[src/rtl/fpu_pkg.sv]
// Shared definitions for the floating-point divider: FSM states, flag
// positions, exponent bias and special-value encodings.
package fpu_pkg;

  typedef enum logic [2:0] {
    ST_IDLE = 3'd0,
    ST_ITER = 3'd1,
    ST_MUL  = 3'd2,
    ST_CORR = 3'd3,
    ST_DONE = 3'd4
  } state_e;

  localparam int FLG_INV = 3;
  localparam int FLG_DBZ = 2;
  localparam int FLG_OVF = 1;
  localparam int FLG_UNF = 0;

  function automatic int fp_bias(input int nexp);
    return (1 << (nexp - 1)) - 1;
  endfunction

  function automatic logic [63:0] fp_exp_field(input logic [63:0] op, input int nexp, input int nsig);
    return (op >> nsig) & ((64'd1 << nexp) - 64'd1);
  endfunction

  function automatic logic [63:0] fp_frac_field(input logic [63:0] op, input int nsig);
    return op & ((64'd1 << nsig) - 64'd1);
  endfunction

  function automatic logic [63:0] fp_zero(input logic s, input int nexp, input int nsig);
    return {63'd0, s} << (nexp + nsig);
  endfunction

  function automatic logic [63:0] fp_inf(input logic s, input int nexp, input int nsig);
    return fp_zero(s, nexp, nsig) | (((64'd1 << nexp) - 64'd1) << nsig);
  endfunction

  function automatic logic [63:0] fp_qnan(input int nexp, input int nsig);
    return fp_inf(1'b0, nexp, nsig) | (64'd1 << (nsig - 1));
  endfunction

endpackage

[src/rtl/nr_recip_step.sv]
// One Newton-Raphson reciprocal refinement x*(2 - b*x) in unsigned fixed
// point with 2 integer bits; the result is truncated back to W bits.
module nr_recip_step
  import fpu_pkg::*;
#(
  parameter int W = 18
) (
  input  logic [W-1:0] x,
  input  logic [W-1:0] b,
  output logic [W-1:0] x_next
);
  localparam int F = W - 2;
  localparam logic [2*W-1:0] TWO = {{(2*W-2){1'b0}}, 2'b10} << (2*F);

  logic [2*W-1:0] bx_s;
  logic [2*W-1:0] t_s;
  logic [3*W-1:0] p_s;

  // b*x and 2-b*x are kept exact so the only rounding is the final truncation.
  always_comb begin
    bx_s   = {{W{1'b0}}, b} * {{W{1'b0}}, x};
    t_s    = TWO - bx_s;
    p_s    = {{(2*W){1'b0}}, x} * {{W{1'b0}}, t_s};
    x_next = W'(p_s >> (2*F));
  end

endmodule

[src/rtl/fp_div_nr.sv]
// Multi-cycle floating-point divider: Newton-Raphson reciprocal, multiply,
// one-ulp correction to an exact truncated quotient, normalise and pack.
module fp_div_nr
  import fpu_pkg::*;
#(
  parameter int NEXP = 8,
  parameter int NSIG = 7,
  parameter int ITER = 4
) (
  input  logic               clk,
  input  logic               rst_n,
  input  logic               in_valid,
  output logic               in_ready,
  input  logic [NEXP+NSIG:0] a,
  input  logic [NEXP+NSIG:0] b,
  output logic               out_valid,
  input  logic               out_ready,
  output logic [NEXP+NSIG:0] q,
  output logic [3:0]         flags
);
  localparam int N  = 1 + NEXP + NSIG;
  localparam int M  = NSIG + 1;
  localparam int W  = 2 * M + 2;
  localparam int F  = W - 2;
  localparam int QW = NSIG + 3;
  localparam int EW = NEXP + 2;
  localparam int RW = QW + M + 1;

  localparam logic [EW-1:0] BIAS_E   = EW'(fp_bias(NEXP));
  localparam logic [EW-1:0] ONE_E    = {{(EW-1){1'b0}}, 1'b1};
  localparam logic [EW-1:0] ZERO_E   = {EW{1'b0}};
  localparam logic [EW-1:0] EMAX_E   = {2'b00, {NEXP{1'b1}}};
  localparam logic [W-1:0]  X0       = {2'b00, 2'b11, {(F-2){1'b0}}};
  localparam logic [2:0]    CNT_LAST = 3'(ITER - 1);

  state_e          state_r, state_n;
  logic [2:0]      cnt_r;
  logic            sign_r, spec_r;
  logic [EW-1:0]   exp_r;
  logic [M-1:0]    ma_r, mb_r;
  logic [W-1:0]    x_r, x_next_s, ma_q_s, mb_q_s;
  logic [QW-1:0]   qm_r, qm_mul_s, qm_corr_s, norm_s;
  logic [N-1:0]    spec_q_r, spec_q_s, res_q_s, q_r;
  logic [3:0]      spec_flags_r, spec_flags_s, res_flags_s, flags_r;
  logic            out_valid_r, in_ready_r;
  logic            accept_s, take_s, load_out_s;
  logic [NEXP-1:0] ea_s, eb_s;
  logic [NSIG-1:0] fa_s, fb_s;
  logic            sign_s, spec_s;
  logic            a_zero_s, a_inf_s, a_nan_s, b_zero_s, b_inf_s, b_nan_s;
  logic [EW-1:0]   exp_t_s, exp_n_s;
  logic [2*W-1:0]  prod_s;
  logic [QW+M-1:0] qmb_s;
  logic [RW-1:0]   r_s;

  // Unpack operands and resolve special operands at accept time.
  always_comb begin
    ea_s     = NEXP'(fp_exp_field(64'(a), NEXP, NSIG));
    eb_s     = NEXP'(fp_exp_field(64'(b), NEXP, NSIG));
    fa_s     = NSIG'(fp_frac_field(64'(a), NSIG));
    fb_s     = NSIG'(fp_frac_field(64'(b), NSIG));
    sign_s   = a[N-1] ^ b[N-1];
    a_zero_s = (ea_s == {NEXP{1'b0}});
    b_zero_s = (eb_s == {NEXP{1'b0}});
    a_inf_s  = (ea_s == {NEXP{1'b1}}) && (fa_s == {NSIG{1'b0}});
    b_inf_s  = (eb_s == {NEXP{1'b1}}) && (fb_s == {NSIG{1'b0}});
    a_nan_s  = (ea_s == {NEXP{1'b1}}) && (fa_s != {NSIG{1'b0}});
    b_nan_s  = (eb_s == {NEXP{1'b1}}) && (fb_s != {NSIG{1'b0}});
    exp_t_s  = {2'b00, ea_s} - {2'b00, eb_s} + BIAS_E;
    spec_s       = 1'b1;
    spec_flags_s = 4'b0000;
    if (a_nan_s || b_nan_s || (a_zero_s && b_zero_s) || (a_inf_s && b_inf_s)) begin
      spec_q_s              = N'(fp_qnan(NEXP, NSIG));
      spec_flags_s[FLG_INV] = 1'b1;
    end else if (a_inf_s) begin
      spec_q_s = N'(fp_inf(sign_s, NEXP, NSIG));
    end else if (b_zero_s) begin
      spec_q_s              = N'(fp_inf(sign_s, NEXP, NSIG));
      spec_flags_s[FLG_DBZ] = 1'b1;
    end else if (a_zero_s || b_inf_s) begin
      spec_q_s = N'(fp_zero(sign_s, NEXP, NSIG));
    end else begin
      spec_s   = 1'b0;
      spec_q_s = {N{1'b0}};
    end
  end

  nr_recip_step #(.W(W)) u_step (
    .x      (x_r),
    .b      (mb_q_s),
    .x_next (x_next_s)
  );

  // Quotient estimate, then exact remainder test: r = ma - qm*mb scaled to integers.
  always_comb begin
    ma_q_s   = {1'b0, ma_r, {(F-NSIG){1'b0}}};
    mb_q_s   = {1'b0, mb_r, {(F-NSIG){1'b0}}};
    prod_s   = {{W{1'b0}}, ma_q_s} * {{W{1'b0}}, x_r};
    qm_mul_s = QW'(prod_s >> (2*F - NSIG - 2));
    qmb_s    = {{M{1'b0}}, qm_r} * {{QW{1'b0}}, mb_r};
    r_s      = {2'b00, ma_r, {(NSIG+2){1'b0}}} - {1'b0, qmb_s};
    if (r_s[RW-1]) begin
      qm_corr_s = qm_r - {{(QW-1){1'b0}}, 1'b1};
    end else if (r_s >= {{(RW-M){1'b0}}, mb_r}) begin
      qm_corr_s = qm_r + {{(QW-1){1'b0}}, 1'b1};
    end else begin
      qm_corr_s = qm_r;
    end
  end

  // Normalise, range-check and pack the final result.
  always_comb begin
    norm_s      = qm_r[QW-1] ? qm_r : {qm_r[QW-2:0], 1'b0};
    exp_n_s     = qm_r[QW-1] ? exp_r : exp_r - ONE_E;
    res_flags_s = 4'b0000;
    if (spec_r) begin
      res_q_s     = spec_q_r;
      res_flags_s = spec_flags_r;
    end else if ($signed(exp_n_s) >= $signed(EMAX_E)) begin
      res_q_s              = N'(fp_inf(sign_r, NEXP, NSIG));
      res_flags_s[FLG_OVF] = 1'b1;
    end else if ($signed(exp_n_s) <= $signed(ZERO_E)) begin
      res_q_s              = N'(fp_zero(sign_r, NEXP, NSIG));
      res_flags_s[FLG_UNF] = 1'b1;
    end else begin
      res_q_s = {sign_r, NEXP'(exp_n_s), NSIG'(norm_s >> 2)};
    end
  end

  // State register.
  always_ff @(posedge clk or negedge rst_n) begin
    if (!rst_n) state_r <= ST_IDLE;
    else        state_r <= state_n;
  end

  // Next-state logic.
  always_comb begin
    state_n = state_r;
    case (state_r)
      ST_IDLE: if (accept_s) state_n = ST_ITER; else state_n = ST_IDLE;
      ST_ITER: if (cnt_r == CNT_LAST) state_n = ST_MUL; else state_n = ST_ITER;
      ST_MUL:  state_n = ST_CORR;
      ST_CORR: state_n = ST_DONE;
      ST_DONE: if (take_s) state_n = ST_IDLE; else state_n = ST_DONE;
      default: state_n = ST_IDLE;
    endcase
  end

  // Handshake decode; the first DONE cycle loads the output registers.
  always_comb begin
    accept_s   = in_valid && in_ready_r && (state_r == ST_IDLE);
    take_s     = out_valid_r && out_ready;
    load_out_s = (state_r == ST_DONE) && !out_valid_r;
  end

  // Datapath registers.
  always_ff @(posedge clk or negedge rst_n) begin
    if (!rst_n) begin
      cnt_r <= 3'd0; sign_r <= 1'b0; spec_r <= 1'b0; exp_r <= {EW{1'b0}};
      ma_r <= {M{1'b0}}; mb_r <= {M{1'b0}}; x_r <= {W{1'b0}}; qm_r <= {QW{1'b0}};
      spec_q_r <= {N{1'b0}}; spec_flags_r <= 4'b0000;
    end else begin
      case (state_r)
        ST_IDLE: begin
          if (accept_s) begin
            cnt_r <= 3'd0; sign_r <= sign_s; spec_r <= spec_s; exp_r <= exp_t_s;
            ma_r <= {1'b1, fa_s}; mb_r <= {1'b1, fb_s}; x_r <= X0;
            spec_q_r <= spec_q_s; spec_flags_r <= spec_flags_s;
          end else begin
            cnt_r <= cnt_r;
          end
        end
        ST_ITER: begin
          x_r   <= x_next_s;
          cnt_r <= cnt_r + 3'd1;
        end
        ST_MUL:  qm_r <= qm_mul_s;
        ST_CORR: qm_r <= qm_corr_s;
        default: cnt_r <= cnt_r;
      endcase
    end
  end

  // Output registers.
  always_ff @(posedge clk or negedge rst_n) begin
    if (!rst_n) begin
      in_ready_r <= 1'b1; out_valid_r <= 1'b0; q_r <= {N{1'b0}}; flags_r <= 4'b0000;
    end else begin
      in_ready_r <= (state_n == ST_IDLE);
      if (load_out_s) begin
        out_valid_r <= 1'b1;
        q_r         <= res_q_s;
        flags_r     <= res_flags_s;
      end else if (take_s) begin
        out_valid_r <= 1'b0;
      end else begin
        out_valid_r <= out_valid_r;
      end
    end
  end

  assign in_ready  = in_ready_r;
  assign out_valid = out_valid_r;
  assign q         = q_r;
  assign flags     = flags_r;

endmodule

[config.mk]
export PLATFORM = ihp-sg13g2
export DESIGN_NAME = fp_div_nr
export DESIGN_NICKNAME = d
export VERILOG_FILES = /design/src/rtl/fpu_pkg.sv /design/src/rtl/nr_recip_step.sv /design/src/rtl/fp_div_nr.sv
export SDC_FILE = /design/constraint.sdc
export NUM_CORES = 2
export LEC_CHECK = 0
export BUFFER_PORTS_ARGS = -buffer_cell sg13g2_buf_4
export CORE_MARGIN = 20
export CORE_UTILIZATION = 35
export DETAILED_ROUTE_END_ITERATION = 16
export GPL_TIMING_DRIVEN = 0
export SYNTH_ARGS = -nofsm -noshare
export SYNTH_HDL_FRONTEND = slang
export SYNTH_SLANG_ARGS = --single-unit
export TNS_END_PERCENT = 10
[constraint.sdc]
create_clock -name clk -period 7.65 [get_ports clk]
set_input_delay 0.765 -clock clk [delete_from_list [all_inputs] [get_ports clk]]
set_output_delay 0.765 -clock clk [all_outputs]
set_load 0.01 [all_outputs]
Word-level counts from Yosys, hierarchy flattened

Index checks and enable logic that the tools add are counted.

Output and inout bits: 22
Register bits after elaboration: 102
Word-level logic and storage cells: 104
Input port bits: 36

Add/subtract/negate cells: 8
Multiplexer cells: 35
Multipliers: 4
Equality and inequality tests: 9
Reduce and logical (&&, ||, !) cells: 29
Order comparisons: 3
Bitwise logic cells: 1

Operator list:

| cell                   | count |
|---|---|
| $mux 16                | 5 |
| $mul 18x36->50         | 1 |
| $pmux 18 s2            | 1 |
| $sub 34x36->36 const A | 1 |
| $mux 10                | 3 |
| $mux 15                | 2 |
| $mul 8x18->26          | 1 |
| $mul 8x18->24          | 1 |
| $pmux 10 s2            | 1 |
| $sub 10x1->10 const B  | 2 |
| $ge 19x8->1            | 1 |
| $sub 17x18->19         | 1 |
| $mul 10x8->18          | 1 |
| $mux 18                | 1 |
| $eq 8x8->1 const B     | 2 |
| $logic_not 8->1        | 2 |
| $pmux 3 s5             | 1 |
| $logic_not 7->1        | 2 |
| $mux 1                 | 14 |
| $reduce_bool 7->1      | 2 |
| $add 10x1->10 const B  | 1 |
| $add 9x8->10 const B   | 1 |
| $ge 10x9->1 const B    | 1 |
| $le 10x1->1 const B    | 1 |
| other kinds (18)       | 40 |

Logic depth before layout (Yosys ltp)

Depth in word-level cells: 7
Gate-level depth with buffers: 65
Gate-level depth less buffers: 43

By module

A second synthesis with hierarchy kept.

Cell total of the unflattened synthesis: 10456
Area, all modules: 109762.7 um^2

By module, submodules not included:

| module        | times used | area each (um^2) | cells an instance | seq. area each (um^2) |
|---|---|---|---|---|
| nr_recip_step | 1          | 81628.6          | 8038              | 0.0 |
| fp_div_nr     | 1          | 28134.0          | 2418              | 4262.0 |

Worst setup path after synthesis

OpenSTA, ideal clock, no wires.

Path kind: flip-flop to flip-flop
From: reg x_r[2]
To: reg x_r[16]
Buffers on the path: 19
Data required time: 7533 ps
Period minus slack after synthesis: 6676 ps
Data arrival time: 6559 ps
Setup slack: 974 ps
Stages on the path, launching flop included: 61
Library setup time: 117 ps
Path through: dfrbpq_1 > buf_8 > and2_1 > xnor2_1 > buf_4 > xor2_1 > xnor2_1 > buf_4 > a221oi_1 > buf_2 > nand4_1 > buf_4 > a221oi_1 > buf_2 > a22oi_1 > buf_4 > o21ai_1 > buf_2 > [... 25 more ...] > xnor2_1 > xor2_1 > xnor2_1 > xor2_1 > xnor2_1 > inv_1 > a221oi_1 > or4_2 > a221oi_1 > buf_4 > nor3_2 > o21ai_1 > a221oi_1 > buf_2 > o21ai_1 > nand3_1 > nand3_1 > a21o_1

Word-level cells in the longest chain between the ends: 4

Ends and longest elaborated chain:

| element                  | RTL line            | RTL |
|---|---|---|
| start: declaration       | fp_div_nr.sv:41     | `logic [W-1:0] x_r, x_next_s, ma_q_s, mb_q_s;` |
| start signal: assignment | fp_div_nr.sv:160    | `ma_r <= {M{1'b0}}; mb_r <= {M{1'b0}}; x_r <= {W{1'b0}}; qm_r <= {QW{1'b0}};` |
| start signal: assignment | fp_div_nr.sv:174    | `x_r <= x_next_s;` |
| $mul 8x18->26            | nr_recip_step.sv:21 | `bx_s = {{W{1'b0}}, b} * {{W{1'b0}}, x};` |
| $sub 34x36->36           | nr_recip_step.sv:22 | `t_s = TWO - bx_s;` |
| $mul 18x36->50 (*)       | nr_recip_step.sv:23 | `p_s = {{(2*W){1'b0}}, x} * {{W{1'b0}}, t_s};` |
| $pmux 18 s2 (*)          | fp_div_nr.sv:163    | `case (state_r)` |

Every way passes the cells marked *; elsewhere a longest branch is shown, timed or not.
A chain may end at the register's enable or synchronous reset.

Worst setup path after layout

From: reg mb_r[4]
To: reg x_r[14]

Word-level cells in the longest chain between the ends: 4

Ends and longest elaborated chain:

| element                  | RTL line            | RTL |
|---|---|---|
| start: declaration       | fp_div_nr.sv:40     | `logic [M-1:0] ma_r, mb_r;` |
| start signal: assignment | fp_div_nr.sv:160    |  |
| $mul 8x18->26            | nr_recip_step.sv:21 |  |
| $sub 34x36->36           | nr_recip_step.sv:22 |  |
| $mul 18x36->50           | nr_recip_step.sv:23 |  |
| $pmux 18 s2              | fp_div_nr.sv:163    |  |

No other way between the ends.

==> metrics <==
outcome=complete, but fails checks; failing checks=fanout limit, setup timing; Setup Crit Path Kind=reg -> reg; height of the die=510 microns; Most Crowded Layer GR=Metal2; Slew HR=0.777; chip width=510 microns; mapped cell area=77400 sq um; Yosys reg bits=87; number of global-route vias before repair=roughly 49000; Startpoint Class=flop; Hold/Removal Path Class=reg -> reg; yosys warns=1; required time worst endpoint=7730 ps; cts bufs inserted=17; Crit path top cell by count=buf_1; row count=123; DR DRC count=0; pre-CTS setup slack=-1850 ps; largest net degree at the start of global routing=17; # H-tree levels=4; CP max-delay cell=o21ai_1; RSZ-0062 raised after global routing=true; share of cells above drive strength 1=0.0815; Slew @ Worst Pin=559 ps; area grow syn2layout=12.1%; CP endpoint kind=flop; final period utilization=1.02; Via density=6.42; DRT Pass-1 Iters=5; hold depth=2; GRT Util Overall=0.114; clk slew on worst S/H paths=30 ps; Post-Syn Nets=7559; max cap viols=0; HPWL after DPL=just under 200000 microns; path depth of the worst reg2reg path=63; Syn Area/Cell=between 10 and 15 sq um; tap cell count=0; starting DRC count in detailed routing=4603; Final Hold Vio Count=0; synth unique cells=42; vias=roughly 54000; final wirelength=239000 microns; full die area=260000 sq um; Post-CTS Hold Buffers=0; final setup violating endpoints=5; Initial Util=0.354; Metal4 GRT Util=0.0225; post-synthesis sequential area ratio=0.0551; Core ar.=218000 sq um; final worst slack=-120 ps; Syn Inst Count=7523; fin. max-slew vios=0; I/O Buffers=41; fin crit period=7770 ps; Metal3 usage in global routing=0.182; Layout Nets=8405; Worst EP arrival=around 7900 ps; first-pass GRT wire length=349000 microns; fmax=129 MHz; initial antenna violation count=0; largest stage delay on the critical path=300 ps; GR Overflow Total=0; routability cong.=0.535; clk sink count=between 80 and 90; main flop type after synthesis=dfrbpq_1; IO Pins=58; clock skew=4.76 ps; CTS root buf=buf_16; grt Metal2 use=0.258; CTS Buffer Depth=2; max-fanout violation count=1; Antenna Violating Nets Remaining=0; Worst-Skew Late Latency=220 ps; wire length per cell=28.5 microns; CTS tree=done; crit path max fanout=8
cell families after synthesis:
logic type	after synthesis	share of synthesized area
buffers and inverters	1181	0.123
muxes	74	0.0176
and+or+nand+nor	3064	0.324
xor gates and xnor gates	1356	0.254
DFF	87	0.0551
AOI/OAI and AO/OA	1761	0.226
metal layers:
layer | vias up | wire (microns)
Metal1 | 26200 | -
Metal4 | 115 | 29200
Metal2 | 24300 | 105000
Metal5 | - | 2450
Metal3 | 3159 | 103000
repair_timing:
| action | in CTS | in global routing |
|---|---|---|
| pin swaps | 211 | 203 |
| resized for setup | 337 | 125 |
| setup endpoints to repair | 27 | 24 |
| hold endpoints to repair | 0 | 0 |
| setup buffers | 332 | 143 |
through the flow:
| step | util | instances | hold slack (ps) | area (sq um) | setup TNS, ps |
|---|---|---|---|---|---|
| finish | 0.397 | 8377 | 286 | 86800 | -280 |
| global route | 0.397 | 8376 | 306 | 86700 | -4550 |
| CTS | 0.390 | 8257 | 288 | 85200 | 0 |
| detailed placement | 0.369 | 7920 | 279 | 80500 | -20310 |
| global placement | 0.357 | 7564 | 272 | 78000 | -4240 |
| floorplan | - | 7523 | 260 | 77400 | 0 |
area by class of cell:
| cell class | instances | area, sq um |
|---|---|---|
| diodes | 1 | 5.44 |
| plain buffers | 897 | 8070 |
| clock buffers | 17 | 771 |
| clock inverters | 9 | 49.0 |
| fillers | 14600 | 132000 |
| inverters | 245 | 1340 |
| multi-input cells | 6255 | 64200 |
| flip-flops and latches | 87 | 4270 |
| repair buffers | 866 | 8020 |
Yosys cell counts (18+ instances only):
cell type,count,area share
a21o_1,179,0.029
a21oi_1,465,0.055
a221oi_1,77,0.014
a22oi_1,225,0.032
and2_1,240,0.028
and3_1,37,0.0061
buf_1,697,0.065
buf_2,134,0.016
buf_4,69,0.013
buf_8,34,0.010
dfrbpq_1,87,0.055
inv_1,244,0.017
mux2_1,73,0.017
nand2_1,1274,0.12
nand2b_1,140,0.016
nand3_1,222,0.026
nand3b_1,18,0.0030
nand4_1,66,0.0093
nor2_1,576,0.054
nor2b_1,140,0.016
nor3_1,117,0.014
nor4_1,28,0.0039
o21ai_1,807,0.095
or2_1,153,0.018
or3_1,18,0.0030
xnor2_1,1011,0.19
xor2_1,345,0.065
flip-flops by register name, summed over array words and instances, names as in the netlist, 4 cells and up:
name   flops
q         16
ma_r       8
exp_r     10
mb_r       7
qm_r      10
x_r       18
flags      4
placed cells by master, fill, tap and decap left out, types with 152 or more instances in the layout:
cell type and count:
a21o_1 176, a21oi_1 438, a22oi_1 225, and2_1 236
buf_1 1260, buf_2 267, inv_1 249, nand2_1 1243
nand3_1 222, nor2_1 556, o21ai_1 807, or2_1 152
xnor2_1 1011, xor2_1 345
worst max-delay path, delay by kind of cell (launching register included):
| kind | cells | cell delay [ps] |
|---|---|---|
| compound gates | 17 | 1960 |
| xor+xnor | 9 | 1440 |
| buf+inv | 21 | 2110 |
| flops | 1 | 180 |
| simple gates | 16 | 1960 |
path summary, 6_finish.rpt:
kind,start,to,slack (ps)
max in group asynchronous,rst_n,flags[2]$_DFFE_PN0P_,5700
worst max register to register,mb_r[4]$_DFFE_PN0P_,x_r[14]$_DFFE_PN0P_,-120
worst min-delay path,q[14]$_DFFE_PN0P_,q[14]$_DFFE_PN0P_,290
worst max-delay path,mb_r[4]$_DFFE_PN0P_,x_r[14]$_DFFE_PN0P_,-120
min in group asynchronous,rst_n,x_r[5]$_DFFE_PN0P_,950
worst min register to register,q[14]$_DFFE_PN0P_,q[14]$_DFFE_PN0P_,290
Power is left out: the tool's default activity adds up to more than one toggle a clock period on the data nets, which glitch-free logic cannot reach.
